[src/rtl/geo_pixel_pkg.sv]
// rtl/geo_pixel_pkg.sv - command codes, FSM states, width codes and pixel_cmd field positions
package geo_pixel_pkg;

  typedef enum logic [3:0] {
    CMD_PXWRI         = 4'd1,
    CMD_PXWRI_M       = 4'd2,
    CMD_PXPASTE       = 4'd3,
    CMD_PXPASTE_M     = 4'd4,
    CMD_PXCOPY        = 4'd6,
    CMD_SETARGB       = 4'd7,
    CMD_RST_PXWRI_M   = 4'd10,
    CMD_RST_PXPASTE_M = 4'd11
  } cmd_e;

  typedef enum logic [1:0] {
    ST_IDLE    = 2'd0,
    ST_RD_REQ  = 2'd1,
    ST_RD_WAIT = 2'd2,
    ST_WR_REQ  = 2'd3
  } state_e;

  localparam logic [3:0] W_1BPP  = 4'd0;
  localparam logic [3:0] W_2BPP  = 4'd1;
  localparam logic [3:0] W_4BPP  = 4'd3;
  localparam logic [3:0] W_8BPP  = 4'd7;
  localparam logic [3:0] W_16BPP = 4'd15;

  localparam int CMD_HI  = 39;
  localparam int CMD_LO  = 36;
  localparam int COL_HI  = 35;
  localparam int COL_LO  = 28;
  localparam int WID_HI  = 27;
  localparam int WID_LO  = 24;
  localparam int TBIT_HI = 23;
  localparam int TBIT_LO = 20;
  localparam int ADDR_HI = 19;
  localparam int ADDR_LO = 0;

  function automatic logic width_legal(input logic [3:0] w);
    return (w == W_1BPP) || (w == W_2BPP) || (w == W_4BPP) ||
           (w == W_8BPP) || (w == W_16BPP);
  endfunction

endpackage

[src/rtl/geo_pixel_field.sv]
// rtl/geo_pixel_field.sv - combinational pixel field insert/extract within a 16-bit word
module geo_pixel_field
  import geo_pixel_pkg::*;
(
  input  logic [15:0] i_word,
  input  logic [3:0]  i_width,
  input  logic [3:0]  i_tbit,
  input  logic [7:0]  i_colour,
  output logic [15:0] o_merged,
  output logic [7:0]  o_pixel,
  output logic        o_legal
);

  logic [3:0]  w_bit_pos;
  logic [15:0] w_lo_mask;
  logic [15:0] w_field_mask;
  logic [15:0] w_colour_sh;

  // Pixels are aligned to their own width, so low target bits inside the field are dropped.
  assign w_bit_pos    = i_tbit & ~i_width;
  assign w_lo_mask    = ~(16'hFFFE << i_width);
  assign w_field_mask = w_lo_mask << w_bit_pos;
  assign w_colour_sh  = ({8'h00, i_colour} & w_lo_mask) << w_bit_pos;

  assign o_merged = (i_word & ~w_field_mask) | w_colour_sh;
  assign o_pixel  = 8'((i_word >> w_bit_pos) & w_lo_mask);
  assign o_legal  = width_legal(i_width);

endmodule

[src/rtl/geo_pixel_writer.sv]
// rtl/geo_pixel_writer.sv - pixel command to 16-bit read/modify/write memory transactions
// Optional collision counter on PXCOPY: GEO_PIXEL_WRITER_COLLISION_EN
module geo_pixel_writer
  import geo_pixel_pkg::*;
#(
  parameter int MEM_AW = 20
) (
  input  logic              clk,
  input  logic              reset,
  input  logic              pixel_cmd_rdy,
  input  logic [39:0]       pixel_cmd,
  output logic              draw_busy,
  output logic [MEM_AW-1:0] mem_addr,
  output logic              mem_rd_req,
  output logic              mem_wr_req,
  output logic [15:0]       mem_wr_data,
  input  logic              mem_busy,
  input  logic              mem_rd_valid,
  input  logic [15:0]       mem_rd_data
`ifdef GEO_PIXEL_WRITER_COLLISION_EN
  ,
  output logic [15:0]       collision_count
`endif
);

  state_e            r_state;
  logic              r_busy;
  logic              r_rd_req;
  logic              r_wr_req;
  logic [MEM_AW-1:0] r_addr;
  logic [15:0]       r_wr_data;
  logic [3:0]        r_width;
  logic [3:0]        r_tbit;
  logic [7:0]        r_colour;
  logic              r_is_copy;
  logic [7:0]        r_copy_buf;
  logic [7:0]        r_wr_mask;
  logic [7:0]        r_paste_mask;
`ifdef GEO_PIXEL_WRITER_COLLISION_EN
  logic [7:0]        r_cmd_colour;
  logic [15:0]       r_coll_cnt;
`endif

  logic [3:0]  w_cmd;
  logic [7:0]  w_colour;
  logic [3:0]  w_width;
  logic [3:0]  w_tbit;
  logic [7:0]  w_wr_colour;
  logic        w_skip;
  logic [15:0] w_f_word;
  logic [3:0]  w_f_width;
  logic [3:0]  w_f_tbit;
  logic [7:0]  w_f_colour;
  logic [15:0] w_merged;
  logic [7:0]  w_pixel;
  logic        w_legal;

  assign w_cmd    = pixel_cmd[CMD_HI:CMD_LO];
  assign w_colour = pixel_cmd[COL_HI:COL_LO];
  assign w_width  = pixel_cmd[WID_HI:WID_LO];
  assign w_tbit   = pixel_cmd[TBIT_HI:TBIT_LO];

  assign w_wr_colour = ((w_cmd == CMD_PXPASTE) || (w_cmd == CMD_PXPASTE_M)) ? r_copy_buf : w_colour;
  assign w_skip = ((w_cmd == CMD_PXWRI_M)   && (w_colour == r_wr_mask)) ||
                  ((w_cmd == CMD_PXPASTE_M) && (r_copy_buf == r_paste_mask));

  // In IDLE the field unit sees the incoming command over a zero word, which yields the
  // full-word write value; in RD_WAIT it sees the latched command over the read data.
  assign w_f_word   = (r_state == ST_RD_WAIT) ? mem_rd_data : 16'h0000;
  assign w_f_width  = (r_state == ST_IDLE) ? w_width : r_width;
  assign w_f_tbit   = (r_state == ST_IDLE) ? w_tbit : r_tbit;
  assign w_f_colour = (r_state == ST_IDLE) ? w_wr_colour : r_colour;

  geo_pixel_field u_field (
    .i_word   (w_f_word),
    .i_width  (w_f_width),
    .i_tbit   (w_f_tbit),
    .i_colour (w_f_colour),
    .o_merged (w_merged),
    .o_pixel  (w_pixel),
    .o_legal  (w_legal)
  );

  always_ff @(posedge clk) begin
    if (!reset) begin
      r_state      <= ST_IDLE;
      r_busy       <= 1'b0;
      r_rd_req     <= 1'b0;
      r_wr_req     <= 1'b0;
      r_addr       <= '0;
      r_wr_data    <= 16'h0000;
      r_width      <= 4'h0;
      r_tbit       <= 4'h0;
      r_colour     <= 8'h00;
      r_is_copy    <= 1'b0;
      r_copy_buf   <= 8'h00;
      r_wr_mask    <= 8'h00;
      r_paste_mask <= 8'h00;
`ifdef GEO_PIXEL_WRITER_COLLISION_EN
      r_cmd_colour <= 8'h00;
      r_coll_cnt   <= 16'h0000;
`endif
    end else begin
      case (r_state)
        ST_IDLE: begin
          if (pixel_cmd_rdy) begin
            case (w_cmd)
              CMD_PXWRI, CMD_PXWRI_M, CMD_PXPASTE, CMD_PXPASTE_M: begin
                if (w_legal && !w_skip) begin
                  r_addr    <= MEM_AW'(pixel_cmd[ADDR_HI:ADDR_LO]) & ~(MEM_AW'(1));
                  r_width   <= w_width;
                  r_tbit    <= w_tbit;
                  r_colour  <= w_wr_colour;
                  r_is_copy <= 1'b0;
                  r_busy    <= 1'b1;
                  if (w_width == W_16BPP) begin
                    r_wr_data <= w_merged;
                    r_wr_req  <= 1'b1;
                    r_state   <= ST_WR_REQ;
                  end else begin
                    r_rd_req  <= 1'b1;
                    r_state   <= ST_RD_REQ;
                  end
                end
              end
              CMD_PXCOPY: begin
                if (w_legal) begin
                  r_addr    <= MEM_AW'(pixel_cmd[ADDR_HI:ADDR_LO]) & ~(MEM_AW'(1));
                  r_width   <= w_width;
                  r_tbit    <= w_tbit;
                  r_is_copy <= 1'b1;
                  r_busy    <= 1'b1;
                  r_rd_req  <= 1'b1;
                  r_state   <= ST_RD_REQ;
`ifdef GEO_PIXEL_WRITER_COLLISION_EN
                  r_cmd_colour <= w_colour;
`endif
                end
              end
              CMD_RST_PXWRI_M: r_wr_mask <= w_colour;
              CMD_RST_PXPASTE_M: begin
                r_paste_mask <= w_colour;
`ifdef GEO_PIXEL_WRITER_COLLISION_EN
                r_coll_cnt   <= 16'h0000;
`endif
              end
              default: ;
            endcase
          end
        end
        ST_RD_REQ: begin
          if (!mem_busy) begin
            r_rd_req <= 1'b0;
            r_state  <= ST_RD_WAIT;
          end
        end
        ST_RD_WAIT: begin
          if (mem_rd_valid) begin
            if (r_is_copy) begin
              r_copy_buf <= w_pixel;
              r_busy     <= 1'b0;
              r_state    <= ST_IDLE;
`ifdef GEO_PIXEL_WRITER_COLLISION_EN
              if ((w_pixel != r_cmd_colour) && (r_coll_cnt != 16'hFFFF))
                r_coll_cnt <= r_coll_cnt + 16'h0001;
`endif
            end else begin
              r_wr_data <= w_merged;
              r_wr_req  <= 1'b1;
              r_state   <= ST_WR_REQ;
            end
          end
        end
        ST_WR_REQ: begin
          if (!mem_busy) begin
            r_wr_req <= 1'b0;
            r_busy   <= 1'b0;
            r_state  <= ST_IDLE;
          end
        end
        default: r_state <= ST_IDLE;
      endcase
    end
  end

  assign draw_busy   = r_busy;
  assign mem_addr    = r_addr;
  assign mem_rd_req  = r_rd_req;
  assign mem_wr_req  = r_wr_req;
  assign mem_wr_data = r_wr_data;
`ifdef GEO_PIXEL_WRITER_COLLISION_EN
  assign collision_count = r_coll_cnt;
`endif

endmodule

[config.mk]
export PLATFORM = ihp-sg13g2
export DESIGN_NAME = geo_pixel_writer
export DESIGN_NICKNAME = d
export VERILOG_FILES = /design/src/rtl/geo_pixel_pkg.sv /design/src/rtl/geo_pixel_field.sv /design/src/rtl/geo_pixel_writer.sv
export SDC_FILE = /design/constraint.sdc
export NUM_CORES = 1
export LEC_CHECK = 0
export BUFFER_PORTS_ARGS = -buffer_cell sg13g2_buf_2
export CAP_MARGIN = 30
export CELL_PAD_IN_SITES_DETAIL_PLACEMENT = 0
export CELL_PAD_IN_SITES_GLOBAL_PLACEMENT = 2
export CORE_MARGIN = 18
export CORE_UTILIZATION = 41
export CTS_CLUSTER_DIAMETER = 120
export CTS_CLUSTER_SIZE = 7
export DETAILED_ROUTE_END_ITERATION = 10
export PLACE_DENSITY_LB_ADDON = 0.3
export SLEW_MARGIN = 5
export SYNTH_ARGS = -nofsm -noshare
export SYNTH_HDL_FRONTEND = slang
export SYNTH_SLANG_ARGS = --single-unit
[constraint.sdc]
create_clock -name clk -period 2.3 [get_ports clk]
set_input_delay 0.115 -clock clk [delete_from_list [all_inputs] [get_ports clk]]
set_output_delay 0.115 -clock clk [all_outputs]
set_load 0.01 [all_outputs]
==> out/summary.txt, run 1 <==
==========================================================================================
Outcome                                                                       finished with violations
Actual slew at the worst max-slew pin                                               399 ps
Antenna Violating Nets Remaining                                                         0
Overall track demand over capacity in global routing                                 9.30%
Launching point of the worst reg2reg path                                       r_state[0]
Total gr overflow                                                                        0
Total of warnings raised by yosys                                                        1
Worst Setup Path Type                                                              reg2reg
Synth top area cells                                                          dfrbpq_1 33%, mux2_1 7.0%, o21ai_1 5.6%
Share of the yosys chip area belonging to registers                                  32.8%
Maximum fanout encountered on the critical timing path                                   8
Mapped Area                                                                     0.0121 mm2
Drt pass-1 iters                                                                         4
Clock edge transition at the registers on the reported setup and hold paths          30 ps
Dpl hpwl                                                                           24.1 mm
Synth top area share                                                                 32.8%
Pwr per Cell Area                                                               297 mW/mm2
Max stage delay on crit path                                                        260 ps
Max Cap Viol                                                                             0
Sink Count                                                                              81
Share of cell area taken by muxes after synthesis                                    9.58%
Maximum number of pins on one net before global-route repair                            17
Share of layout cells above drive strength 1                                         17.7%
Period utilization                                                                   92.6%
Cts hold-fix bufs                                                                       23
# resized after CTS                                                                      0
Post-layout nets                                                                      1113
Area of the core                                                                0.0291 mm2
Final Critical Period                                                              2130 ps
Count of pins over their slew limit                                                      0
Number of port buffers                                                                  97
Cell at the slowest stage of the critical path                                    dfrbpq_1
TritonCTS clock tree                                                                 built
R2r setup slk                                                                       170 ps
Worst reg2reg path depth                                                                11
X dimension of the die                                                              208 um
Final Wtd Congestion                                                                 0.522
Num CTS Buffers                                                                         17
Area fraction in compound gates after synthesis                                      19.6%
Via count                                                                             6424
Total wire length after detailed routing                                           29.8 mm
Endpoint class of the critical path                                                   flop
Number of max-fanout violations in the final report                                      1
Count of routing violations after the opening detailed-route iteration                 391
Worst hold path startpoint                                                    pixel_cmd[33]
CP Cell Sequence                                                              or2_1 -> buf_1 -> buf_1 -> buf_1 -> nand2b_1 -> and2_1 -> a221oi_1 -> buf_1 -> nor2_1 -> a221oi_1 -> a21oi_1
Worst skew pair latency                                                             310 ps
Post-DR vias/cell                                                                     6.03
Via count of the first global-routing pass                                            6739
Die Y-Extent                                                                        208 um
Buffer depth of the longest clock path                                                   2
Number of standard-cell rows in the floorplan                                           45
Fmax                                                                               470 MHz
Hold Path Stages                                                                         3
DRC                                                                                      0
Fin Clk Skew                                                                       11.0 ps
Summed area of non-filler cells in the final layout                             0.0143 mm2
Number of diodes                                                                         0
Count of inserted tapcells                                                               0
Cell area after placement                                                       0.0131 mm2
Most common cell after layout, fill and taps aside                                   buf_2
Buffers inserted during post-CTS setup optimization                                      0
Maximum ir drop on the vdd rail                                                   0.0236 V
Final setup fails                                                                        0
Post-synthesis share of cell area spent on and, or, nand and nor gates               26.0%
Required @ worst endpoint                                                          2480 ps
Cells after Synth                                                                      827
Critical path data arrival time                                                    2310 ps
Clock root cell                                                                      buf_8
Max-slew headroom                                                                    84.1%
Hold path endpoint                                                            r_paste_mask[5]
Number of antenna violations at the first check in global routing                        0
Unrepaired setup endpoints after global routing                                         no
Most repeated library cell on the critical path                                      buf_1
Cell family with the largest share of critical-path delay                     buffers and inverters
Detail-routed net length per standard cell                                         28.0 um
Dominant combinational cell family by area after synthesis                    simple AND/OR/NAND/NOR gates
Static leakage power                                                                988 nW
Average cell area after synthesis                                                 14.6 um2
Flop and latch count out of synthesis                                                   81
Synth area leader                                                                 dfrbpq_1
Top library cells by usage in the layout, fill and taps aside                 103 x buf_2, 81 x dfrbpq_1, 81 x tiehi
Maximum level of the CTS H-tree                                                          4
Commonest register cell after synthesis                                           dfrbpq_1
Startpoint Class                                                                      flop
Failing checks                                                                max-fanout violations
Unique masters post-synth                                                               38
Worst hold path class                                                               in2reg
Die area                                                                        0.0432 mm2
Crit path buffers/inverters                                                              4
Final-layout setup total negative slack                                               0 ps
Launch point of the worst path                                                  r_state[0]
Fraction of synthesized cell area in xor and xnor cells                              1.92%
Effective utilization at floorplan                                                   41.5%
Number of hold violations in the final report                                            0
Top-Level Pins                                                                         100
Wire length of the first global-routing pass                                       45.5 mm
Worst R2R End                                                                 mem_wr_data[15]
Area delta synth->final                                                              18.2%
==========================================================================================
-- synthesized netlist by cell type (20+ instances only) --
cell type	count
a21oi_1	73
nor2_1	60
nand2_1	63
o21ai_1	75
nor3_1	20
mux2_1	47
nand2b_1	63
dfrbpq_1	81
buf_1	32
nand3_1	21
a21oi_2	26
nand2_2	30
-- worst max-delay path by stage --
| stage | end | slack [ps] | cells past startpoint |
|---|---|---|---|
| floorplan | mem_addr[17] | 740 | 12 |
| global placement | mem_addr[19] | 230 | 11 |
| detailed placement | mem_addr[19] | 170 | 11 |
| CTS | mem_addr[19] | 160 | 11 |
| global route | r_tbit[2] | 20 | 11 |
| finish | mem_wr_data[15] | 170 | 11 |
-- logic make-up after synthesis --
kind of cell	Yosys count
flip-flops	81
buffers and inverters	97
other	2
multiplexers	56
AND/OR/NAND/NOR	350
XOR/XNOR	16
AO/OA/AOI/OAI	225
-- sequential cells by signal, summed over array words and instances, names as in the netlist --
register and count:
r_tbit 4, r_copy_buf 8, mem_wr_data 16, r_wr_mask 8, r_is_copy 1, r_colour 8, r_state 2, r_width 4
r_paste_mask 8, draw_busy 1, mem_addr 19, mem_rd_req 1, mem_wr_req 1
-- power breakdown --
group	internal, mW	total, mW	switching, mW
sequential	1.95	1.97	0.0156
clock	1.06	1.55	0.490
combinational	0.294	0.722	0.428
total	3.31	4.24	0.933
-- metal layers --
metal	vias to the layer above	GRT usage, %	wire length, um
Metal1	3347	-	-
Metal2	2916	22.0	14800
Metal5	-	0	5
Metal3	159	15.6	13800
Metal4	2	0.268	1130
-- cell type report --
| class | instances | area [um2] |
|---|---|---|
| multi-input cells | 647 | 6900 |
| repair buffers | 207 | 1910 |
| fillers | 1800 | 14900 |
| clock inverters | 15 | 81.6 |
| flip-flops and latches | 81 | 3970 |
| clock buffers | 17 | 749 |
| tie cells | 82 | 595 |
| inverters | 16 | 87.1 |
-- worst register-to-register path, delay by kind of cell, from the launching register on --
family | cells | stage delay [ps]
AOI/OAI and AO/OA | 3 | 460
buffers and inverters | 4 | 760
DFF | 1 | 260
and+or+nand+nor | 4 | 520
-- per-stage QoR --
stage	setup slack (ps)	hold slack [ps]	power [mW]	utilization, %	instances
floorplan	738	214	2.51	-	907
global placement	232	283	2.67	44.8	1009
detailed placement	167	284	2.67	44.8	1009
CTS	159	3.79	4.27	49.0	1064
global route	22.5	17.9	4.40	49.0	1065
finish	171	30.5	4.24	49.0	1065
Power figures use the tool's default switching activity.
==> run 2, diff against run 1 <==
- BUFFER_PORTS_ARGS: -buffer_cell sg13g2_buf_2 -> unset
- CORE_UTILIZATION: 41 -> 45
- DONT_BUFFER_PORTS: unset -> 1
==> out/summary.txt, run 2 (synthesized netlist as in run 1, its figures left out) <==
==========================================================================================
Count of inserted tapcells                                                               0   unchanged
Number of antenna violations at the first check in global routing                        0   unchanged
Clock root cell                                                                      buf_8
Final Wtd Congestion                                                                 0.538   +3.0%
Number of max-fanout violations in the final report                                      1   unchanged
Clock edge transition at the registers on the reported setup and hold paths          30 ps   about the same
Post-layout nets                                                                      1023   -8.1%
Maximum level of the CTS H-tree                                                          4   unchanged
Antenna Violating Nets Remaining                                                         0   unchanged
TritonCTS clock tree                                                                 built
Number of port buffers                                                                   0   -100%
Max-slew headroom                                                                    84.1%   about the same
Wire length of the first global-routing pass                                       45.6 mm   +0.32%
Outcome                                                                       finished with violations
Number of diodes                                                                         0   unchanged
Count of routing violations after the opening detailed-route iteration                 488   +25%
X dimension of the die                                                              200 um   -3.8%
Max Cap Viol                                                                             0   unchanged
Maximum ir drop on the vdd rail                                                   0.0186 V   -21%
Area delta synth->final                                                              12.5%
Via count of the first global-routing pass                                            6323   -6.2%
Filler-free cell count of the finished design                                          975   -8.5%
Sink Count                                                                              81   unchanged
Failing checks                                                                max-fanout violations
Count of pins over their slew limit                                                      0   unchanged
Actual slew at the worst max-slew pin                                               400 ps   +0.739 ps
Drt pass-1 iters                                                                         5   +1
Share of layout cells above drive strength 1                                         9.85%   -7.9 points
Switching pwr                                                                       899 uW   -3.6%
Dpl hpwl                                                                           23.8 mm   -1.4%
Most repeated library cell on the critical path                                    a21oi_2
Total gr overflow                                                                        0   unchanged
Die Y-Extent                                                                        200 um   -3.8%
DRC                                                                                      0   unchanged
Sw Share                                                                             21.5%   -0.52 points
Worst skew pair latency                                                             300 ps   about the same
Total wire length after detailed routing                                           30.5 mm   +2.3%
Number of standard-cell rows in the floorplan                                           43   -4.4%
Num CTS Buffers                                                                         17   unchanged
Via count                                                                             6274   -2.3%
Cell family with the largest share of critical-path delay                     simple AND/OR/NAND/NOR gates
Crit path buffers/inverters                                                              3   -1
Comb power frac                                                                      15.7%   -1.3 points
Number of hold violations in the final report                                            0   unchanged
Pwr per Cell Area                                                               308 mW/mm2   +3.7%
Post-DR vias/cell                                                                     6.43   +6.7%
Maximum fanout encountered on the critical timing path                                   8   unchanged
Final Core Density                                                                   51.1%   +2.1 points
Top library cells by usage in the layout, fill and taps aside                 81 x dfrbpq_1, 81 x tiehi, 75 x o21ai_1
Fmax                                                                               473 MHz   +0.62%
Worst hold path class                                                               in2reg
Relative contribution of sequential cells to total power                             47.2%   +0.8 points
Startpoint Class                                                                      flop
Final-layout setup total negative slack                                               0 ps   unchanged
Detail-routed net length per standard cell                                         31.3 um   +12%
CP Cell Sequence                                                              or2_1 -> buf_2 -> a21oi_2 -> a22oi_1 -> nand3_1 -> o21ai_1 -> nor2b_2 -> buf_8 -> buf_1 -> nand2b_1 -> a21oi_2
Overall track demand over capacity in global routing                                 10.2%   +0.88 points
Critical path data arrival time                                                    2290 ps   -20 ps
Internal Power                                                                     3.29 mW   -0.67%
Final setup fails                                                                        0   unchanged
Fin worst setup slack                                                               184 ps   +13.1 ps
Endpoint class of the critical path                                                   flop
Fin Clk Skew                                                                       3.63 ps   -7.36 ps
Final Critical Period                                                              2120 ps   -13.1 ps
Area of the core                                                                0.0266 mm2   -8.7%
Unrepaired setup endpoints after global routing                                         no
Flip-flop count of the largest register, all copies and words added                     19   unchanged
Worst Setup Path Type                                                              reg2reg
Buffer depth of the longest clock path                                                   2   unchanged
Static leakage power                                                                876 nW   -11%
Required @ worst endpoint                                                          2470 ps   about the same
Minimum setup slack after placement                                                 206 ps   +38.8 ps
Cell at the slowest stage of the critical path                                    dfrbpq_1
Period utilization                                                                   92.0%   -0.57 points
Die area                                                                        0.0400 mm2   -7.4%
Effective utilization at floorplan                                                   45.5%   +4.0 points
Share of total power in the clock network                                            37.1%   +0.5 points
Max stage delay on crit path                                                        260 ps   about the same
Top-Level Pins                                                                         100   unchanged
Maximum number of pins on one net before global-route repair                            23   +6
DP Cell Count                                                                          904   -10%
==========================================================================================
-- run 2: metrics by stage --
stage / power (mW) / instance area [um2] / hold slack, ps
6_report: 4.19 / 13600 / 26.2
3_5_place_dp: 2.59 / 12200 / 218
4_1_cts: 4.21 / 13600 / 0.621
5_1_grt: 4.34 / 13600 / 25.1
2_1_floorplan: 2.51 / 12700 / 214
3_3_place_gp: 2.58 / 12200 / 215
-- run 2: layout make-up --
cell class	count	area (um2)
Inverter	16	87.1
Clock buffer	17	749
Tie cell	82	595
Clock inverter	15	81.6
Timing Repair Buffer	117	1220
Fill cell	1592	13000
Sequential cell	81	3970
Multi-Input combinational cell	647	6900
-- run 2: what timing repair did --
item                      4_1_cts  5_1_grt
resized for setup               0        0
hold endpoints to repair       63        1
setup buffers                   0        0
hold buffers                   35        1
-- run 2: tightest hold or removal path: cells and delay by family --
family,cells,cell delay [ps]
buffers and inverters,1,50
AND/OR/NAND/NOR,1,30
multiplexers,1,100
-- run 2: path summary, 6_finish.rpt --
path | to | cells after the start | slack (ps) | from
max | mem_addr[18] | 11 | 180 | r_state[1]
min | r_width[3] | 3 | 30 | pixel_cmd[27]
max reg2reg | mem_addr[18] | 11 | 180 | r_state[1]
min reg2reg | r_colour[6] | 2 | 300 | r_colour[6]
-- run 2: per-layer routing --
metal	GRT usage, %	vias to the layer above	wire length (um)
Metal3	16.4	172	13800
Metal4	0.111	0	1190
Metal2	25.1	2941	15500
Metal5	0	-	0
Metal1	-	3161	-
-- run 2: power by group through the flow --
stage / combinational (mW) / sequential (mW) / clock [mW]
floorplan: 0.528 / 1.99 / 0
global placement: 0.589 / 2.00 / 0
detailed placement: 0.595 / 2.00 / 0
CTS: 0.645 / 1.98 / 1.59
global route: 0.717 / 1.98 / 1.64
finish: 0.658 / 1.98 / 1.55
==> run 3, diff against run 2 <==
- CORE_ASPECT_RATIO: unset -> 0.8
- CORE_MARGIN: 18 -> unset
==> out/summary.txt, run 3 (synthesized netlist as in run 1, its figures left out) <==
==========================================================================================
Outcome                                                                       finished with violations
Failing checks                                                                max-fanout violations
Drt pass-1 iters                                                                         5   unchanged
Layout fillers                                                                        1552   -2.5%
Post-DR vias/cell                                                                     6.51   +1.2%
Number of port buffers                                                                   0   unchanged
Number of max-fanout violations in the final report                                      1   unchanged
Buffer depth of the longest clock path                                                   2   unchanged
Launching point of the worst reg2reg path                                       r_state[0]
Maximum number of pins on one net before global-route repair                            23   unchanged
Fmax                                                                               468 MHz   -0.97%
Worst R2R End                                                                 r_copy_buf[4]
Clock edge transition at the registers on the reported setup and hold paths          30 ps   about the same
Fin worst setup slack                                                               163 ps   -20.8 ps
Crit path buffers/inverters                                                              3   unchanged
Actual slew at the worst max-slew pin                                               414 ps   +14.8 ps
Effective utilization at floorplan                                                   46.1%   +0.58 points
Overall track demand over capacity in global routing                                 10.4%   +0.21 points
Number of standard-cell rows in the floorplan                                           38   -12%
Summed area of non-filler cells in the final layout                             0.0136 mm2   +0.13%
Die area                                                                        0.0397 mm2   -0.82%
Num CTS Buffers                                                                         17   unchanged
Count of pins over their slew limit                                                      0   unchanged
DRC                                                                                      0   unchanged
Fin Clk Skew                                                                       6.81 ps   +3.17 ps
Metal4 WL post-DR                                                                  1.09 mm   -8.7%
Maximum fanout encountered on the critical timing path                                   7   -1
Cell family with the largest share of critical-path delay                     buffers and inverters
Buffers inserted during post-CTS setup optimization                                      0   unchanged
Max stage delay on crit path                                                        240 ps   -20 ps
Minimum setup slack after placement                                                 250 ps   +44.0 ps
Maximum level of the CTS H-tree                                                          4   unchanged
Worst skew pair latency                                                             300 ps   about the same
Number of diodes                                                                         0   unchanged
Top-Level Pins                                                                         100   unchanged
Final Wtd Congestion                                                                 0.509   -5.3%
Startpoint Class                                                                      flop
Post-layout nets                                                                      1023   unchanged
Total wire length after detailed routing                                           31.0 mm   +1.7%
Pwr per Cell Area                                                               309 mW/mm2   +0.45%
Total gr overflow                                                                        0   unchanged
Via count of the first global-routing pass                                            6412   +1.4%
Dpl hpwl                                                                           24.4 mm   +2.4%
Clock root cell                                                                      buf_8
R2r setup slk                                                                       160 ps   -20 ps
Number of antenna violations at the first check in global routing                        0   unchanged
Count of inserted tapcells                                                               0   unchanged
Top library cells by usage in the layout, fill and taps aside                 81 x dfrbpq_1, 81 x tiehi, 75 x o21ai_1
Worst reg2reg path depth                                                                11   unchanged
Detail-routed net length per standard cell                                         31.8 um   +1.7%
Final hold slack                                                                   25.3 ps   -0.877 ps
X dimension of the die                                                              218 um   +9.2%
TritonCTS clock tree                                                                 built
Critical path data arrival time                                                    2310 ps   +20 ps
Share of layout cells above drive strength 1                                         10.1%   +0.21 points
Metal2 WL                                                                          15.1 mm   -2.5%
Via count                                                                             6348   +1.2%
Number of hold violations in the final report                                            0   unchanged
Die Y-Extent                                                                        182 um   -9.2%
Cell at the slowest stage of the critical path                                    dfrbpq_1
Final setup fails                                                                        0   unchanged
Sink Count                                                                              81   unchanged
Wire length on Metal3                                                              14.7 mm   +6.6%
# resized after CTS                                                                      0   unchanged
Maximum ir drop on the vdd rail                                                   0.0152 V   -18%
Hold Path Stages                                                                         3   unchanged
Wire length of the first global-routing pass                                       46.5 mm   +1.9%
Area delta synth->final                                                              12.6%
Cts hold-fix bufs                                                                       35   unchanged
Antenna Violating Nets Remaining                                                         0   unchanged
Area used by sequential logic in the layout                                    0.00397 mm2   unchanged
Period utilization                                                                   92.9%   +0.90 points
Endpoint class of the critical path                                                   flop
Max-slew headroom                                                                    83.5%   -0.59 points
Final Core Density                                                                   51.9%   +0.72 points
Worst Setup Path Type                                                              reg2reg
Multi-input gate area in the final layout                                      0.00690 mm2   unchanged
Final-layout setup total negative slack                                               0 ps   unchanged
Area of the core                                                                0.0263 mm2   -1.3%
Unrepaired setup endpoints after global routing                                         no
Final Critical Period                                                              2140 ps   +20.8 ps
Count of routing violations after the opening detailed-route iteration                 428   -12%
CP Cell Sequence                                                              or2_1 -> buf_1 -> mux2_1 -> buf_2 -> buf_1 -> nand2_1 -> a21oi_1 -> a22oi_1 -> nor4_1 -> a21oi_1 -> o21ai_1
Max Cap Viol                                                                             0   unchanged
Static leakage power                                                                856 nW   -2.3%
Cell area after placement                                                       0.0122 mm2   about the same
Flip-flop count of the largest register, all copies and words added                     19   unchanged
Hold path endpoint                                                              r_width[0]
Required @ worst endpoint                                                          2470 ps   about the same
Worst hold path class                                                               in2reg
Worst hold path startpoint                                                    pixel_cmd[24]
==========================================================================================
## run 3: cell count changes in the layout (fill, tap and decap cells not counted)
| cell | change |
|---|---|
| buf_1 | -2 |
| buf_2 | +1 |
| buf_8 | +1 |
## run 3: power by group
part | internal [mW] | total (mW) | switching [mW]
Sequential | 1.95 | 1.98 | 0.0231
Clock | 1.06 | 1.57 | 0.505
Combinational | 0.273 | 0.667 | 0.394
## run 3: per-layer routing
layer	global-route usage, %	share of wire, %	vias up
Metal3	17.6	48	198
Metal5	0.0526	0.29	-
Metal1	-	-	3156
Metal2	24.6	49	2981
Metal4	0.0666	3.5	13
## run 3: cell type report
class,count,share of cell area [%]
sequential,81,29.1
clock inverter,15,0.599
tie,82,4.37
clock buffer,17,5.50
timing repair buffer,117,9.12
inverter,16,0.639
multi-input combinational,647,50.6
## run 3: stage by stage
step	power [mW]	cells
floorplan	2.51	907
global placement	2.59	903
detailed placement	2.59	903
CTS	4.23	970
global route	4.36	975
finish	4.21	975
## run 3: how the worst max path moves through the flow
| stage | startpoint | endpoint | cells after the start |
|---|---|---|---|
| 2_1_floorplan | r_state[0] | mem_addr[17] | 12 |
| 3_3_place_gp | r_state[0] | r_copy_buf[4] | 11 |
| 3_5_place_dp | r_state[0] | r_tbit[1] | 11 |
| 4_1_cts | r_state[0] | r_tbit[1] | 11 |
| 5_1_grt | r_state[0] | mem_addr[6] | 11 |
| 6_report | r_state[0] | r_copy_buf[4] | 11 |
## run 3: tightest hold or removal path: stages
cell    delay, ps
inv_1          50
mux2_1        100
nor2_1         30
